==> config.mk <==
export PLATFORM = asap7
export DESIGN_NAME = bloom_query_ctrl
export DESIGN_NICKNAME = d
export VERILOG_FILES = /design/src/rtl/bloom_pkg.sv /design/src/rtl/bloom_query_ctrl.sv
export SDC_FILE = /design/constraint.sdc
export NUM_CORES = 1
export LEC_CHECK = 0
export BUFFER_PORTS_ARGS = -buffer_cell BUFx2_ASAP7_75t_R
export CORE_AREA = 2 2 26.8 27
export CORNER = BC
export DETAILED_ROUTE_END_ITERATION = 8
export DIE_AREA = 0 0 28.8 29
export PLACE_DENSITY = 0.54
export REMOVE_ABC_BUFFERS = 1
export SYNTH_ARGS = -nofsm -noshare
export SYNTH_HDL_FRONTEND = slang
export SYNTH_SLANG_ARGS = --single-unit
==> constraint.sdc <==
# times in ps, capacitances in fF
create_clock -name clk_i -period 1110 [get_ports clk_i]
set_input_delay 55.5 -clock clk_i [delete_from_list [all_inputs] [get_ports clk_i]]
set_output_delay 55.5 -clock clk_i [all_outputs]
set_load 5 [all_outputs]
==> src/rtl/bloom_pkg.sv <==
// -----------------------------------------------------------------------------
// bloom_pkg
//   Shared types and sizing helpers for the Bloom filter query controller.
//   - bq_state_t    : sequencer state encoding
//   - bq_cnt_width  : width of the hash index counter for a given hash count
//   - BQ_CNT_W      : counter width for the default configuration (12 hashes)
// -----------------------------------------------------------------------------
package bloom_pkg;

  typedef enum logic [2:0] {
    BQ_IDLE   = 3'd0,
    BQ_INSERT = 3'd1,
    BQ_LOOKUP = 3'd2,
    BQ_DRAIN  = 3'd3,
    BQ_CLEAR  = 3'd4,
    BQ_RESULT = 3'd5
  } bq_state_t;

  localparam int BQ_HASHES_CNT_DEF = 12;

  // The index counter has to reach HASHES_CNT itself ("all issued"), hence +1.
  localparam int BQ_CNT_W = $clog2(BQ_HASHES_CNT_DEF + 1);

  function automatic int bq_cnt_width(input int hashes_cnt);
    return $clog2(hashes_cnt + 1);
  endfunction

endpackage

==> src/rtl/bloom_query_ctrl.sv <==
// -----------------------------------------------------------------------------
// bloom_query_ctrl
//   Sequencer between the hasher output stream and a single-port Bloom bit RAM.
//   Each accepted string either sets HASHES_CNT bits (insert) or tests them
//   (lookup, stopping at the first zero bit). A latched clear request sweeps
//   the whole RAM to zero. One result per accepted string, in order, with the
//   string attached.
//
// Ports
//   clk_i, rst_i   clock, asynchronous active-high reset
//   hashes_i       hash set, hash k at [k*HASH_W +: HASH_W]
//   data_i         string travelling with the hashes
//   insert_i       1 = insert, 0 = lookup (sampled on accept)
//   valid_i        request valid
//   ready_o        request accepted when valid_i & ready_o
//   clear_i        single-cycle clear request, latched
//   busy_o         high in every state except IDLE
//   mem_addr_o     bit-RAM address
//   mem_rd_o       read strobe, mem_rdata_i valid one cycle later
//   mem_wr_o       write strobe
//   mem_wdata_o    write bit (1 insert, 0 clear)
//   mem_rdata_i    read data
//   match_o        lookup hit (always 0 for inserts)
//   is_insert_o    result belongs to an insert
//   data_o         string of this result
//   res_valid_o    result valid
//   res_ready_i    result consumer ready
//
// State  | meaning
// -------+-----------------------------------------------------------------
// IDLE   | waiting for a request or a pending clear (clear wins)
// INSERT | one write of 1 per hash
// LOOKUP | one read per hash, aborts on the first zero seen
// DRAIN  | no strobe; checks the read data of the final hash
// CLEAR  | writes 0 to every RAM address, 0 .. 2**HASH_W-1
// RESULT | result held on the outputs until res_ready_i
// -----------------------------------------------------------------------------
import bloom_pkg::*;

module bloom_query_ctrl #(
  parameter int BYTE_W     = 8,
  parameter int STR_SIZE   = 6,
  parameter int HASHES_CNT = 12,
  parameter int HASH_W     = 13
) (
  input  logic                         clk_i,
  input  logic                         rst_i,
  input  logic [HASHES_CNT*HASH_W-1:0] hashes_i,
  input  logic [STR_SIZE*BYTE_W-1:0]   data_i,
  input  logic                         insert_i,
  input  logic                         valid_i,
  output logic                         ready_o,
  input  logic                         clear_i,
  output logic                         busy_o,
  output logic [HASH_W-1:0]            mem_addr_o,
  output logic                         mem_rd_o,
  output logic                         mem_wr_o,
  output logic                         mem_wdata_o,
  input  logic                         mem_rdata_i,
  output logic                         match_o,
  output logic                         is_insert_o,
  output logic [STR_SIZE*BYTE_W-1:0]   data_o,
  output logic                         res_valid_o,
  input  logic                         res_ready_i
);

  localparam int CNT_W = bq_cnt_width(HASHES_CNT);
  localparam int HS_W  = HASHES_CNT * HASH_W;
  localparam int STR_W = STR_SIZE * BYTE_W;

  bq_state_t            state_q;
  logic [HS_W-1:0]      hash_sr_q;    // remaining hashes, next one in the low bits
  logic [CNT_W-1:0]     k_q;          // number of hashes already issued
  logic [HASH_W:0]      clr_cnt_q;    // one extra bit so the top address is reached
  logic [STR_W-1:0]     str_q;
  logic                 insert_q;
  logic                 clr_q;        // clear request latch
  logic                 rd_prev_q;    // a read was issued last cycle, data is on mem_rdata_i

  logic                 ready_q;
  logic                 busy_q;
  logic [HASH_W-1:0]    addr_q;
  logic                 rd_q;
  logic                 wr_q;
  logic                 wdata_q;
  logic                 match_q;
  logic                 is_insert_q;
  logic [STR_W-1:0]     data_q;
  logic                 res_valid_q;

  always_ff @(posedge clk_i or posedge rst_i) begin
    if (rst_i) begin
      state_q     <= BQ_IDLE;
      hash_sr_q   <= '0;
      k_q         <= '0;
      clr_cnt_q   <= '0;
      str_q       <= '0;
      insert_q    <= 1'b0;
      clr_q       <= 1'b0;
      rd_prev_q   <= 1'b0;
      ready_q     <= 1'b1;
      busy_q      <= 1'b0;
      addr_q      <= '0;
      rd_q        <= 1'b0;
      wr_q        <= 1'b0;
      wdata_q     <= 1'b0;
      match_q     <= 1'b0;
      is_insert_q <= 1'b0;
      data_q      <= '0;
      res_valid_q <= 1'b0;
    end else begin
      rd_prev_q <= rd_q;
      if (clear_i) begin
        clr_q <= 1'b1;
      end

      case (state_q)
        BQ_IDLE: begin
          if (clr_q) begin
            state_q   <= BQ_CLEAR;
            // A request arriving in the entry cycle must still be remembered.
            clr_q     <= clear_i;
            busy_q    <= 1'b1;
            ready_q   <= 1'b0;
            wr_q      <= 1'b1;
            wdata_q   <= 1'b0;
            addr_q    <= '0;
            clr_cnt_q <= (HASH_W+1)'(1);
          end else if (valid_i && ready_q) begin
            str_q     <= data_i;
            insert_q  <= insert_i;
            addr_q    <= hashes_i[HASH_W-1:0];
            hash_sr_q <= hashes_i >> HASH_W;
            k_q       <= CNT_W'(1);
            busy_q    <= 1'b1;
            ready_q   <= 1'b0;
            if (insert_i) begin
              state_q <= BQ_INSERT;
              wr_q    <= 1'b1;
              wdata_q <= 1'b1;
            end else begin
              state_q <= BQ_LOOKUP;
              rd_q    <= 1'b1;
            end
          end else begin
            ready_q <= ~clear_i;
          end
        end

        BQ_INSERT: begin
          if (k_q == CNT_W'(HASHES_CNT)) begin
            state_q     <= BQ_RESULT;
            wr_q        <= 1'b0;
            res_valid_q <= 1'b1;
            match_q     <= 1'b0;
            is_insert_q <= 1'b1;
            data_q      <= str_q;
          end else begin
            addr_q    <= hash_sr_q[HASH_W-1:0];
            hash_sr_q <= hash_sr_q >> HASH_W;
            k_q       <= k_q + CNT_W'(1);
          end
        end

        BQ_LOOKUP: begin
          // An early zero ends the lookup; the read already on the bus is left alone.
          if (rd_prev_q && !mem_rdata_i) begin
            state_q     <= BQ_RESULT;
            rd_q        <= 1'b0;
            res_valid_q <= 1'b1;
            match_q     <= 1'b0;
            is_insert_q <= 1'b0;
            data_q      <= str_q;
          end else if (k_q == CNT_W'(HASHES_CNT)) begin
            state_q <= BQ_DRAIN;
            rd_q    <= 1'b0;
          end else begin
            addr_q    <= hash_sr_q[HASH_W-1:0];
            hash_sr_q <= hash_sr_q >> HASH_W;
            k_q       <= k_q + CNT_W'(1);
          end
        end

        BQ_DRAIN: begin
          // Every earlier bit was 1, so the final bit alone decides the match.
          state_q     <= BQ_RESULT;
          res_valid_q <= 1'b1;
          match_q     <= mem_rdata_i;
          is_insert_q <= 1'b0;
          data_q      <= str_q;
        end

        BQ_RESULT: begin
          if (res_ready_i) begin
            state_q     <= BQ_IDLE;
            res_valid_q <= 1'b0;
            busy_q      <= 1'b0;
            ready_q     <= ~(clr_q | clear_i);
          end
        end

        BQ_CLEAR: begin
          if (clr_cnt_q[HASH_W]) begin
            state_q <= BQ_IDLE;
            wr_q    <= 1'b0;
            busy_q  <= 1'b0;
            ready_q <= ~(clr_q | clear_i);
          end else begin
            addr_q    <= clr_cnt_q[HASH_W-1:0];
            clr_cnt_q <= clr_cnt_q + (HASH_W+1)'(1);
          end
        end

        default: begin
          state_q <= BQ_IDLE;
          rd_q    <= 1'b0;
          wr_q    <= 1'b0;
          busy_q  <= 1'b0;
          ready_q <= 1'b0;
        end
      endcase
    end
  end

  assign ready_o     = ready_q;
  assign busy_o      = busy_q;
  assign mem_addr_o  = addr_q;
  assign mem_rd_o    = rd_q;
  assign mem_wr_o    = wr_q;
  assign mem_wdata_o = wdata_q;
  assign match_o     = match_q;
  assign is_insert_o = is_insert_q;
  assign data_o      = data_q;
  assign res_valid_o = res_valid_q;

endmodule
==> asap7_excerpts/config.mk <==
# From asap7/config.mk (excerpt)
# The design's config.mk overrides what is set with ?=.
export DONT_USE_CELLS          = *x1p*_ASAP7* *xp*_ASAP7*
export DONT_USE_CELLS          += SDF* ICG*
export MIN_ROUTING_LAYER       ?= M2
export MIN_CLK_ROUTING_LAYER   ?= M4
export MAX_ROUTING_LAYER       ?= M7
==> asap7_excerpts/tech.lef <==
# From asap7/lef/asap7_tech_1x_201209.lef (excerpt)
LAYER M2
  TYPE ROUTING ;
  DIRECTION HORIZONTAL ;
  WIDTH 0.018 ;
  PITCH 0.045 0.036 ;
END M2
LAYER M3
  TYPE ROUTING ;
  DIRECTION VERTICAL ;
  PITCH 0.036 ;
  WIDTH 0.018 ;
END M3
LAYER M4
  TYPE ROUTING ;
  DIRECTION HORIZONTAL ;
  PITCH 0.048 ;
  WIDTH 0.024 ;
END M4
LAYER M5
  TYPE ROUTING ;
  DIRECTION VERTICAL ;
  PITCH 0.048 ;
  WIDTH 0.024 ;
END M5
LAYER M6
  TYPE ROUTING ;
  DIRECTION HORIZONTAL ;
  PITCH 0.064 ;
  WIDTH 0.032 ;
END M6
LAYER M7
  TYPE ROUTING ;
  DIRECTION VERTICAL ;
  PITCH 0.064 ;
  WIDTH 0.032 ;
  TYPE ROUTING ;
  DIRECTION VERTICAL ;
END M7
# From asap7/lef/asap7sc7p5t_28_R_1x_220121a.lef (excerpt)
SITE asap7sc7p5t
  CLASS CORE ;
  SIZE 0.054 BY 0.270 ;
END asap7sc7p5t
==> asap7_excerpts/setRC.tcl <==
# From asap7/setRC.tcl (excerpt)
# kohm/um and fF/um, for estimates until the routed wires are extracted.
set_layer_rc -layer M2 -resistance 4.62311E-02 -capacitance 1.84542E-01
set_layer_rc -layer M3 -resistance 3.63251E-02 -capacitance 1.53955E-01
set_layer_rc -layer M4 -resistance 2.03083E-02 -capacitance 1.89434E-01
set_layer_rc -layer M5 -resistance 1.93005E-02 -capacitance 1.71593E-01
set_layer_rc -layer M6 -resistance 1.18619E-02 -capacitance 1.76146E-01
set_layer_rc -layer M7 -resistance 1.25311E-02 -capacitance 1.47030E-01
set_wire_rc -signal -resistance 3.23151E-02 -capacitance 1.73323E-01
set_wire_rc -clock -resistance 5.13971E-02 -capacitance 1.44549E-01
==> asap7_excerpts/cells.lib <==
/* An excerpt, not the whole library; the values are those that the flow read. It holds, for a
   selection of cell families, the type with the most total area after synthesis. It also covers
   part of the worst setup path after synthesis. Delay tables are given for some arcs of that path,
   cut to the rows and columns near its slews and loads. Of an arc's conditions, only those that set
   its delay on the path are kept. Units and nominal conditions, the same in each file, are given
   once. Other cells, attributes and tables are omitted. */
/* asap7/lib/NLDM/asap7sc7p5t_AO_RVT_FF_nldm_211120.lib.gz */
library (asap7sc7p5t_AO_RVT_FF_nldm_211120) {
  delay_model : table_lookup;
  capacitive_load_unit (1,ff);
  leakage_power_unit : "1pW";
  time_unit : "1ps";
  voltage_unit : "1V";
  input_threshold_pct_fall : 50;
  input_threshold_pct_rise : 50;
  nom_temperature : 0;
  nom_voltage : 0.77;
  output_threshold_pct_fall : 50;
  output_threshold_pct_rise : 50;
  slew_lower_threshold_pct_fall : 10;
  slew_lower_threshold_pct_rise : 10;
  slew_upper_threshold_pct_fall : 90;
  slew_upper_threshold_pct_rise : 90;
  operating_conditions (PVT_0P77V_0C) {
    process : 1;
    temperature : 0;
    voltage : 0.77;
  }
  cell (AOI21x1_ASAP7_75t_R) {
    area : 0.11664;
    leakage_power () {
      value : 80.7926;
    }
    pin (Y) {
      direction : output;
      function : "(!A1 * !B) + (!A2 * !B)";
    }
    pin (A1) {
      direction : input;
      capacitance : 1.23979;
    }
    pin (A2) {
      direction : input;
      capacitance : 1.08977;
    }
    pin (B) {
      direction : input;
      capacitance : 1.24162;
    }
  }
}
/* asap7/lib/NLDM/asap7sc7p5t_INVBUF_RVT_FF_nldm_220122.lib.gz */
library (asap7sc7p5t_INVBUF_RVT_FF_nldm_211120) {
  lu_table_template (delay_template_7x7_x1) {
    variable_1 : input_net_transition;
    variable_2 : total_output_net_capacitance;
  }
  cell (BUFx6f_ASAP7_75t_R) {
    area : 0.1458;
    pin (Y) {
      direction : output;
      function : "A";
      timing () {
        related_pin : "A";
        timing_sense : positive_unate;
        timing_type : combinational;
        cell_fall (delay_template_7x7_x1) {
          index_1 ("10, 20");
          index_2 ("2.88, 5.76");
          values ( \
            "13.3651, 14.9841", \
            "16.4406, 18.0847" \
          );
        }
      }
    }
    pin (A) {
      direction : input;
      capacitance : 1.33316;
    }
  }
}
/* asap7/lib/NLDM/asap7sc7p5t_OA_RVT_FF_nldm_211120.lib.gz */
library (asap7sc7p5t_OA_RVT_FF_nldm_211120) {
  lu_table_template (delay_template_7x7_x1) {
    variable_1 : input_net_transition;
    variable_2 : total_output_net_capacitance;
  }
  cell (OA21x2_ASAP7_75t_R) {
    area : 0.10206;
    leakage_power () {
      value : 118.393;
    }
    pin (Y) {
      direction : output;
      function : "(A1 * B) + (A2 * B)";
    }
    pin (A1) {
      direction : input;
      capacitance : 0.618357;
    }
    pin (A2) {
      direction : input;
      capacitance : 0.64849;
    }
    pin (B) {
      direction : input;
      capacitance : 0.636321;
    }
  }
  cell (OAI21x1_ASAP7_75t_R) {
    area : 0.11664;
    pin (Y) {
      direction : output;
      function : "(!A1 * !A2) + (!B)";
      timing () {
        related_pin : "B";
        timing_sense : negative_unate;
        timing_type : combinational;
        when : "(!A1 * A2)";
        cell_rise (delay_template_7x7_x1) {
          index_1 ("5, 10, 20");
          index_2 ("0.72, 1.44, 2.88");
          values ( \
            "4.5153, 5.54415, 7.57303", \
            "5.77036, 7.0775, 9.24196", \
            "7.50921, 9.28714, 12.1151" \
          );
        }
      }
    }
    pin (A1) {
      direction : input;
      capacitance : 1.23921;
    }
    pin (A2) {
      direction : input;
      capacitance : 1.07892;
    }
    pin (B) {
      direction : input;
      capacitance : 1.37889;
    }
  }
}
/* asap7/lib/NLDM/asap7sc7p5t_SIMPLE_RVT_FF_nldm_211120.lib.gz */
library (asap7sc7p5t_SIMPLE_RVT_FF_nldm_250407) {
  lu_table_template (delay_template_7x7) {
    variable_1 : input_net_transition;
    variable_2 : total_output_net_capacitance;
  }
  cell (AND4x1_ASAP7_75t_R) {
    area : 0.10206;
    cell_leakage_power : 60.849;
    leakage_power () {
      value : 60.849;
    }
    pin (Y) {
      direction : output;
      function : "(A * B * C * D)";
    }
    pin (A) {
      direction : input;
      capacitance : 0.65759;
    }
    pin (B) {
      direction : input;
      capacitance : 0.613859;
    }
    pin (C) {
      direction : input;
      capacitance : 0.612111;
    }
    pin (D) {
      direction : input;
      capacitance : 0.630056;
    }
  }
  cell (NAND2x1_ASAP7_75t_R) {
    area : 0.08748;
    cell_leakage_power : 73.0228;
    leakage_power () {
      value : 73.0228;
    }
    pin (Y) {
      direction : output;
      function : "(!A) + (!B)";
    }
    pin (A) {
      direction : input;
      capacitance : 1.07898;
    }
    pin (B) {
      direction : input;
      capacitance : 1.08055;
    }
  }
  cell (OR4x1_ASAP7_75t_R) {
    area : 0.10206;
    pin (Y) {
      direction : output;
      function : "(A) + (B) + (C) + (D)";
      timing () {
        related_pin : "B";
        timing_sense : positive_unate;
        timing_type : combinational;
        cell_fall (delay_template_7x7) {
          index_1 ("5, 10");
          index_2 ("1.44, 2.88, 5.76, 11.52");
          values ( \
            "26.6206, 31.3224, 39.2383, 53.3601", \
            "27.5613, 32.2623, 40.1823, 54.3012" \
          );
        }
      }
    }
    pin (A) {
      direction : input;
      capacitance : 0.65693;
    }
    pin (B) {
      direction : input;
      capacitance : 0.613645;
    }
    pin (C) {
      direction : input;
      capacitance : 0.612334;
    }
    pin (D) {
      direction : input;
      capacitance : 0.630443;
    }
  }
  cell (OR4x2_ASAP7_75t_R) {
    area : 0.11664;
    pin (Y) {
      direction : output;
      function : "(A) + (B) + (C) + (D)";
      timing () {
        related_pin : "D";
        timing_sense : positive_unate;
        timing_type : combinational;
        cell_fall (delay_template_7x7) {
          index_1 ("20, 40, 80");
          index_2 ("2.88, 5.76, 11.52");
          values ( \
            "37.1541, 42.398, 50.9912", \
            "39.7872, 45.0362, 53.6431", \
            "43.728, 49.1391, 57.9138" \
          );
        }
      }
    }
    pin (A) {
      direction : input;
      capacitance : 0.656953;
    }
    pin (B) {
      direction : input;
      capacitance : 0.61397;
    }
    pin (C) {
      direction : input;
      capacitance : 0.611683;
    }
    pin (D) {
      direction : input;
      capacitance : 0.629715;
    }
  }
}
/* asap7/lib/NLDM/asap7sc7p5t_SEQ_RVT_FF_nldm_220123.lib */
library (asap7sc7p5t_SEQ_RVT_FF_nldm_220123) {
  lu_table_template (delay_template_7x7) {
    variable_1 : input_net_transition;
    variable_2 : total_output_net_capacitance;
  }
  cell (DFFASRHQNx1_ASAP7_75t_R) {
    area : 0.37908;
    leakage_power () {
      value : 190.671;
    }
    pin (QN) {
      direction : output;
      function : "IQN";
      timing () {
        related_pin : "CLK";
        timing_sense : non_unate;
        timing_type : rising_edge;
        cell_fall (delay_template_7x7) {
          index_1 ("5, 10, 20");
          index_2 ("0.72, 1.44");
          values ( \
            "36.5224, 40.4407", \
            "38.0546, 41.9779", \
            "40.8568, 44.7739" \
          );
        }
      }
    }
    pin (CLK) {
      direction : input;
      capacitance : 0.503152;
    }
    pin (D) {
      direction : input;
      capacitance : 0.623429;
    }
    pin (RESETN) {
      direction : input;
      capacitance : 0.802909;
    }
    pin (SETN) {
      direction : input;
      capacitance : 1.16446;
    }
    ff (IQN,IQNN) {
      clear : "!SETN";
      clocked_on : "CLK";
      next_state : "!D";
      preset : "!RESETN";
    }
  }
}
=== After elaboration in Yosys (flattened, before gate mapping) ===
Cells that the tools add are included.
W data, S select, Z words.

* Bits in latches: 0
* Output and inout port bits: 69
* Memories kept: 0
* Memory bits (writable): 0
* Register bits: 296
* Logic and storage cells: 134
* Bits in read-only memories: 0

* Mux-type cells: 61
* Bitwise operators: 7
* $mul: 0
* Equality and inequality tests: 19
* Reductions and logical operators: 27
* Divide/modulo/power cells: 0
* Order comparisons: 0
* $add $sub $neg: 2
* Shift-type cells: 0

{| class="wikitable"
|+ Operator list
! operator !! count
|-
| $mux W156 || 4
|-
| $pmux W156 S3 || 1
|-
| $pmux W48 S3 || 1
|-
| $mux W48 || 2
|-
| $mux W13 || 5
|-
| $pmux W13 S4 || 1
|-
| $mux W14 || 2
|-
| $pmux W14 S2 || 1
|-
| $mux W1 || 23
|-
| $mux W3 || 7
|-
| $ne A2 B2 Y1 const B || 10
|-
| $pmux W3 S6 || 1
|-
| $mux W4 || 4
|-
| $pmux W1 S4 || 4
|-
| $reduce_and A4 Y1 || 4
|-
| $reduce_and A3 Y1 || 5
|-
| $reduce_and A5 Y1 || 3
|-
| $add A14 B1 Y14 const B || 1
|-
| $pmux W4 S3 || 1
|-
| $ne A3 B3 Y1 const B || 3
|-
| $pmux W1 S3 || 3
|-
| $reduce_bool A4 Y1 || 2
|-
| $eq A3 B2 Y1 const B || 2
|-
| $eq A3 B3 Y1 const B || 2
|-
| other kinds (14) || 24
|}

=== Longest topological paths before layout ===
* Depth in word-level cells: 4
* Gate-level depth with buffers: 8
* Mapped depth without buffers: 5

=== Worst setup path after synthesis ===
No wires, ideal clock.

* Path type: reg2reg
* From: register clr_cnt_q[1]
* To: register clr_cnt_q[13]
* Arrival: 213.3 ps
* Setup time: 15.3 ps
* Period minus slack after synthesis: 228.6 ps
* Slack: 881.4 ps
* Cell stages (with the launch flop): 7
* Cells stage by stage: DFFASRHQNx1 BUFx6f OR4x1 OR4x2 OR5x2 OR4x1 OAI21x1

* Cells in the longest elaborated chain, start to end: 3

{| class="wikitable"
|+ Ends and longest elaborated chain
! what !! line !! text
|-
| start, declared || bloom_query_ctrl.sv:74 || <nowiki>logic [HASH_W:0] clr_cnt_q;</nowiki>
|-
| start signal, assigned || bloom_query_ctrl.sv:128 || <nowiki>clr_cnt_q <= (HASH_W+1)'(1);</nowiki>
|-
| start signal, assigned || bloom_query_ctrl.sv:210 || <nowiki>clr_cnt_q <= clr_cnt_q + (HASH_W+1)'(1);</nowiki>
|-
| $add A14 B1 Y14 || bloom_query_ctrl.sv:210 ||
|-
| $mux W14 || bloom_query_ctrl.sv:203 || <nowiki>if (clr_cnt_q[HASH_W]) begin</nowiki>
|-
| $pmux W14 S2 || bloom_query_ctrl.sv:117 || <nowiki>case (state_q)</nowiki>
|}

Every way passes these cells. The select of a mux whose other input is x is not followed.
A chain may end at the register's enable or synchronous reset.

=== Worst setup path in the final report ===
* From: register state_q[1]
* To: register hash_sr_q[128]

* Cells in the longest elaborated chain, start to end: 3

{| class="wikitable"
|+ Ends and longest elaborated chain
! what !! line !! text
|-
| start, declared || bloom_query_ctrl.sv:71 || <nowiki>bq_state_t state_q;</nowiki>
|-
| start signal, assigned || bloom_query_ctrl.sv:93 || <nowiki>state_q <= BQ_IDLE;</nowiki>
|-
| start signal, assigned || bloom_query_ctrl.sv:120 || <nowiki>state_q <= BQ_CLEAR;</nowiki>
|-
| start signal, assigned || bloom_query_ctrl.sv:138 || <nowiki>state_q <= BQ_INSERT;</nowiki>
|-
| $eq A3 B2 Y1, or another cell as far along || bloom_query_ctrl.sv:117 ||
|-
| $ne A2 B2 Y1 (no line) or $reduce_bool A3 Y1 (tied branches) || - ||
|-
| $reduce_and A4 Y1 (no line) || - ||
|-
| end signal, assigned || bloom_query_ctrl.sv:133 || <nowiki>hash_sr_q <= hashes_i >> HASH_W;</nowiki>
|-
| end signal, assigned || bloom_query_ctrl.sv:160 || <nowiki>hash_sr_q <= hash_sr_q >> HASH_W;</nowiki>
|-
| end signal, assigned || bloom_query_ctrl.sv:179 || <nowiki>hash_sr_q <= hash_sr_q >> HASH_W;</nowiki>
|-
| end, declared || bloom_query_ctrl.sv:72 || <nowiki>logic [HS_W-1:0] hash_sr_q;</nowiki>
|}

Several ways; a longest one is shown, not always the timed one.

=== The excerpt's cells in the synthesized netlist ===
{| class="wikitable"
|+ Instances and area
! library cell !! count !! total area (um2)
|-
| DFFASRHQNx1 || 283 || 107.280
|-
| NAND2x1 || 240 || 20.995
|-
| AOI21x1 || 122 || 14.230
|-
| AND4x1 || 134 || 13.676
|-
| OA21x2 || 131 || 13.370
|-
| OAI21x1 || 8 || 0.933
|-
| OR4x1 || 6 || 0.612
|-
| BUFx6f || 2 || 0.292
|-
| OR4x2 || 1 || 0.117
|-
| other types (26) || 522 || 41.932
|-
| total || 1449 || 213.437
|}

=== Slew, load and delay along the worst setup path after synthesis ===
No wires, ideal clock.

* Path type: reg2reg
* Launch clock arrival: 0.0 ps

{| class="wikitable"
|+ Arc by arc
! library cell !! pins !! transitions !! input slew (ps) !! output load (fF) !! cell delay (ps)
|-
| DFFASRHQNx1 || CLK->QN || rise->fall || 0.0 || 1.33 || 38.3
|-
| BUFx6f || A->Y || fall->fall || 18.3 || 5.72 || 17.5
|-
| OR4x1 || B->Y || fall->fall || 8.6 || 3.11 || 32.6
|-
| OR4x2 || D->Y || fall->fall || 22.0 || 4.29 || 40.0
|-
| OR5x2 || E->Y || fall->fall || 19.7 || 4.51 || 47.9
|-
| OR4x1 || D->Y || fall->fall || 22.4 || 1.38 || 30.7
|-
| OAI21x1 || B->Y || fall->rise || 13.9 || 0.62 || 6.3
|}

* Arrival: 213.3 ps
* Data required time: 1094.7 ps
* Slack: 881.4 ps

==> impl_metrics.xml <==
<?xml version="1.0" encoding="UTF-8"?>
<metrics>
  <group name="route">
    <metric name="via_count" unit="">15000</metric>
    <metric name="post_drt_via_cell_ratio" unit="">6.95</metric>
    <metric name="m3RoutedLength" unit="µm">2390</metric>
    <metric name="drt-m2-wl" unit="µm">2010</metric>
    <metric name="final_ant_viol_nets" unit="">0</metric>
    <metric name="firstDrtPassIters" unit="">4</metric>
    <metric name="wirelength_routed" unit="µm">5160</metric>
    <metric name="dr.first_iter.drc_count" unit="">315</metric>
    <metric name="remaining_routing_drc_violations" unit="">0</metric>
    <metric name="wl_m4" unit="µm">402</metric>
    <metric name="dr_wl_cell" unit="µm">2.39</metric>
  </group>
  <group name="power_and_ir_drop">
    <metric name="static-leakage-power" unit="nW">135</metric>
    <metric name="worst_ir_drop_vdd" unit="mV">2.05</metric>
    <metric name="power-per-cell-area" unit="nW/µm²">7860</metric>
  </group>
  <group name="place">
    <metric name="gp_congestion" unit="">0.543</metric>
    <metric name="dp_worst_setup_slack" unit="ps">601</metric>
    <metric name="port-buffer-count" unit="">279</metric>
    <metric name="dpl.cell_count" unit="">2084</metric>
    <metric name="estimated_wirelength_of_the_detail_placed_design" unit="µm">3520</metric>
  </group>
  <group name="finish">
    <metric name="layout.filler_cells" unit="">3135</metric>
    <metric name="area_taken_by_multi_input_logic_gates" unit="µm²">91.8</metric>
    <metric name="layout-area-overhead-vs-synth" unit="%">18.9</metric>
    <metric name="antenna_cells" unit="">0</metric>
    <metric name="final-seq-area" unit="µm²">107</metric>
    <metric name="fin_cells" unit="">2157</metric>
    <metric name="finish.net_count" unit="">2174</metric>
    <metric name="drive_gt1_frac" unit="">0.318</metric>
  </group>
  <group name="synth">
    <metric name="postSynthRegisterBits" unit="">283</metric>
    <metric name="synth_top_area_frac" unit="">0.503</metric>
    <metric name="synth_top_cell_by_area" unit="">DFFASRHQNx1_ASAP7_75t_R</metric>
    <metric name="mappedNetlistArea" unit="µm²">213</metric>
    <metric name="yosys_most_used_dff" unit="">DFFASRHQNx1_ASAP7_75t_R</metric>
    <metric name="postSynthCellCount" unit="">1449</metric>
    <metric name="synthXorXnorAreaFrac" unit="">0.00150</metric>
    <metric name="synthesis.area_per_instance" unit="µm²">0.147</metric>
    <metric name="post_synthesis_compound_gate_area_fraction" unit="">0.177</metric>
    <metric name="synth.distinct_cells" unit="">35</metric>
    <metric name="warning_count_from_the_yosys_run" unit="">1</metric>
    <metric name="async_flop_share" unit="">1.00</metric>
    <metric name="post_synth_fa_ha_maj_area_fraction" unit="">0</metric>
    <metric name="yosysMostFrequentCell" unit="">DFFASRHQNx1_ASAP7_75t_R</metric>
    <metric name="ys_top_cells_by_count" unit="">DFFASRHQNx1_ASAP7_75t_R (283), NAND2x1_ASAP7_75t_R (240), AND4x1_ASAP7_75t_R (134)</metric>
    <metric name="synth_simple_gate_area_share" unit="">0.250</metric>
    <metric name="synth_comb_area_leader" unit="">simple AND/OR/NAND/NOR gates</metric>
    <metric name="yosysSeqAreaShare" unit="">0.503</metric>
    <metric name="synth.area.top_cells" unit="">DFFASRHQNx1_ASAP7_75t_R (50%), NAND2x1_ASAP7_75t_R (9.8%), AOI21x1_ASAP7_75t_R (6.7%)</metric>
  </group>
  <group name="timing">
    <metric name="clock-skew-final" unit="ps">5.57</metric>
    <metric name="fmax" unit="MHz">1920</metric>
    <metric name="setup-violations-final" unit="">0</metric>
    <metric name="finalCritPeriodShare" unit="">0.470</metric>
    <metric name="finalMaxSlewViolations" unit="">54</metric>
    <metric name="timing.final.hold_violations" unit="">0</metric>
    <metric name="worstMarginPinSlew" unit="ps">382</metric>
    <metric name="fin_crit" unit="ps">522</metric>
    <metric name="timing.slew.headroom" unit="">-0.195</metric>
    <metric name="fin_hold_ws" unit="ps">3.16</metric>
    <metric name="worst_slack" unit="ps">588</metric>
    <metric name="setup_repair_after_global_routing_missed_its_margin" unit="">false</metric>
  </group>
  <group name="worst_setup_path">
    <metric name="cpMaxStageDelayCell" unit="">NAND2x2_ASAP7_75t_R</metric>
    <metric name="path_cells" unit="">XOR2x2 -&gt; AND2x2 -&gt; AO32x2 -&gt; NAND2x2 -&gt; BUFx3 -&gt; OA21x2</metric>
    <metric name="critPathKind" unit="">reg -&gt; reg</metric>
    <metric name="cp-start-kind" unit="">flop</metric>
    <metric name="category_of_the_worst_setup_path_capture_point" unit="">flop</metric>
    <metric name="path_delay_family" unit="">simple AND/OR/NAND/NOR gates</metric>
    <metric name="cp_max_fo" unit="">56</metric>
    <metric name="r2r_setup_slack" unit="ps">588</metric>
    <metric name="crit_path_max_incr_delay" unit="ps">92</metric>
    <metric name="worstPathBufferInverterCount" unit="">1</metric>
    <metric name="worst_ep_required_time" unit="ps">1159</metric>
    <metric name="worst-r2r-cell-count" unit="">6</metric>
    <metric name="cp_data_arrival_time" unit="ps">571</metric>
    <metric name="worstReg2RegStart" unit="">state_q[1]</metric>
    <metric name="worst_r2r_endpoint" unit="">hash_sr_q[128]</metric>
  </group>
  <group name="global_route">
    <metric name="grt_util_all_layers" unit="">0.0717</metric>
    <metric name="grt_pass1_wl" unit="µm">7810</metric>
    <metric name="vias_in_the_first_global_route" unit="">13800</metric>
    <metric name="grt_start_max_net_pins" unit="">147</metric>
    <metric name="grt_remaining_overflow" unit="">0</metric>
  </group>
  <group name="die">
    <metric name="design.portCount" unit="">280</metric>
    <metric name="die_area" unit="µm²">835</metric>
    <metric name="die_height" unit="µm">29</metric>
    <metric name="core_area" unit="µm²">614</metric>
    <metric name="die_w" unit="µm">28.8</metric>
    <metric name="starting_utilization_of_the_core_area" unit="">0.347</metric>
    <metric name="placementRows" unit="">92</metric>
  </group>
  <group name="worst_hold_path">
    <metric name="hold_class" unit="">in -&gt; reg</metric>
    <metric name="worst_hold_path_ep" unit="">clr_q</metric>
    <metric name="min-delay-start" unit="">clear_i</metric>
    <metric name="timing.hold.worst_path_depth" unit="">2</metric>
  </group>
  <group name="cts">
    <metric name="cts_root_buffer" unit="">BUFx8_ASAP7_75t_R</metric>
    <metric name="reg_clk_slew_reported_paths" unit="ps">15</metric>
    <metric name="ctsHtreeMaxLevel" unit="">1</metric>
    <metric name="cts_num_sinks" unit="">283</metric>
    <metric name="cts_made_buffers" unit="">17</metric>
    <metric name="cts.repair.resized" unit="">0</metric>
    <metric name="max-clock-path-buffers" unit="">3</metric>
    <metric name="cts_tree" unit="">done</metric>
    <metric name="worst_skew_pair.late_latency" unit="ps">66</metric>
  </group>
  <group name="outcome">
    <metric name="violations" unit="">slew limit</metric>
    <metric name="result_of_the_run" unit="">finished with violations</metric>
  </group>
  <group name="flow_run">
    <metric name="cap_violations" unit="">0</metric>
  </group>
</metrics>
final cells by class:
class | count | share of cell area
Sequential cell | 283 | 0.423
Multi-Input combinational cell | 927 | 0.362
Timing Repair Buffer | 334 | 0.0989
Tie cell | 283 | 0.0488
Clock buffer | 26 | 0.0256
Tap cell | 184 | 0.0211
Inverter | 117 | 0.0203
Clock inverter | 3 | 0.000976
kinds of logic (layout without fill, tap and decap cells):
logic type / after synthesis / after routing
simple gates: 578 / 578
buf+inv: 238 / 480
other cells: 1 / 283
xor+xnor: 2 / 2
flops: 283 / 283
compound gates: 347 / 347
stage by stage:
stage,area [µm²],total power [W],util,setup TNS [ps]
after floorplan,216,0.00180,-,-2382
after global placement,244,0.00169,0.397,0
after detailed placement,244,0.00170,0.397,0
after CTS,253,0.00200,0.412,0
after global routing,254,0.00207,0.413,0
final,254,0.00200,0.413,0
metal layers:
| metal | GRT usage | vias to the layer above | part of all wire |
|---|---|---|---|
| M1 | - | 5638 | - |
| M2 | 0.166 | 8413 | 0.39 |
| M3 | 0.137 | 728 | 0.46 |
| M4 | 0.0215 | 216 | 0.078 |
| M5 | 0.0291 | 0 | 0.068 |
| M6 | 0 | 0 | 0 |
| M7 | 0 | - | 0 |
registers in the layout, summed over array words and instances, names as in the netlist, 3 cells and up:
name,flops
k_q,4
state_q,3
str_q,48
hash_sr_q,143
data_o,48
clr_cnt_q,14
mem_addr_o,13
how the worst max path moves through the flow:
stage / start / endpoint / slack (ps) / cells past startpoint
floorplan: state_q[1] / k_q[1] / -66 / 5
detailed placement: state_q[0] / hash_sr_q[123] / 601 / 6
finish: state_q[1] / hash_sr_q[128] / 588 / 6
CTS: state_q[0] / hash_sr_q[123] / 599 / 6
global placement: state_q[0] / hash_sr_q[123] / 603 / 6
global route: state_q[0] / hash_sr_q[128] / 574 / 6
cell usage in the layout (no fill, tap or decap), types with 5 or more instances in the layout:
cell	netlist	layout
AOI21x1_ASAP7_75t_R	122	122
OR5x1_ASAP7_75t_R	15	15
AND2x2_ASAP7_75t_R	10	10
TIEHIx1_ASAP7_75t_R	1	283
NOR2x1_ASAP7_75t_R	11	11
AND4x1_ASAP7_75t_R	134	134
NAND2x1_ASAP7_75t_R	240	236
AND3x1_ASAP7_75t_R	34	34
OAI22x1_ASAP7_75t_R	13	13
BUFx8_ASAP7_75t_R	0	8
DFFASRHQNx1_ASAP7_75t_R	283	283
BUFx3_ASAP7_75t_R	29	5
INVx1_ASAP7_75t_R	116	115
OR2x2_ASAP7_75t_R	107	107
OAI21x1_ASAP7_75t_R	8	8
OR4x1_ASAP7_75t_R	6	6
BUFx2_ASAP7_75t_R	90	324
BUFx6f_ASAP7_75t_R	2	6
BUFx16f_ASAP7_75t_R	0	15
OR3x1_ASAP7_75t_R	13	13
OA21x2_ASAP7_75t_R	131	131
AO21x1_ASAP7_75t_R	51	51
power by group:
part	internal, W	switching, W
Clock	0.000163	0.000139
Combinational	0.000423	0.000493
Sequential	0.000652	0.000125
what timing repair did:
| action | CTS | global route |
|---|---|---|
| hold buffers | 37 | 6 |
| endpoints found under the hold margin | 37 | 6 |
| setup buffers | 0 | 0 |
No activity file was read; power rests on OpenSTA's default activity.
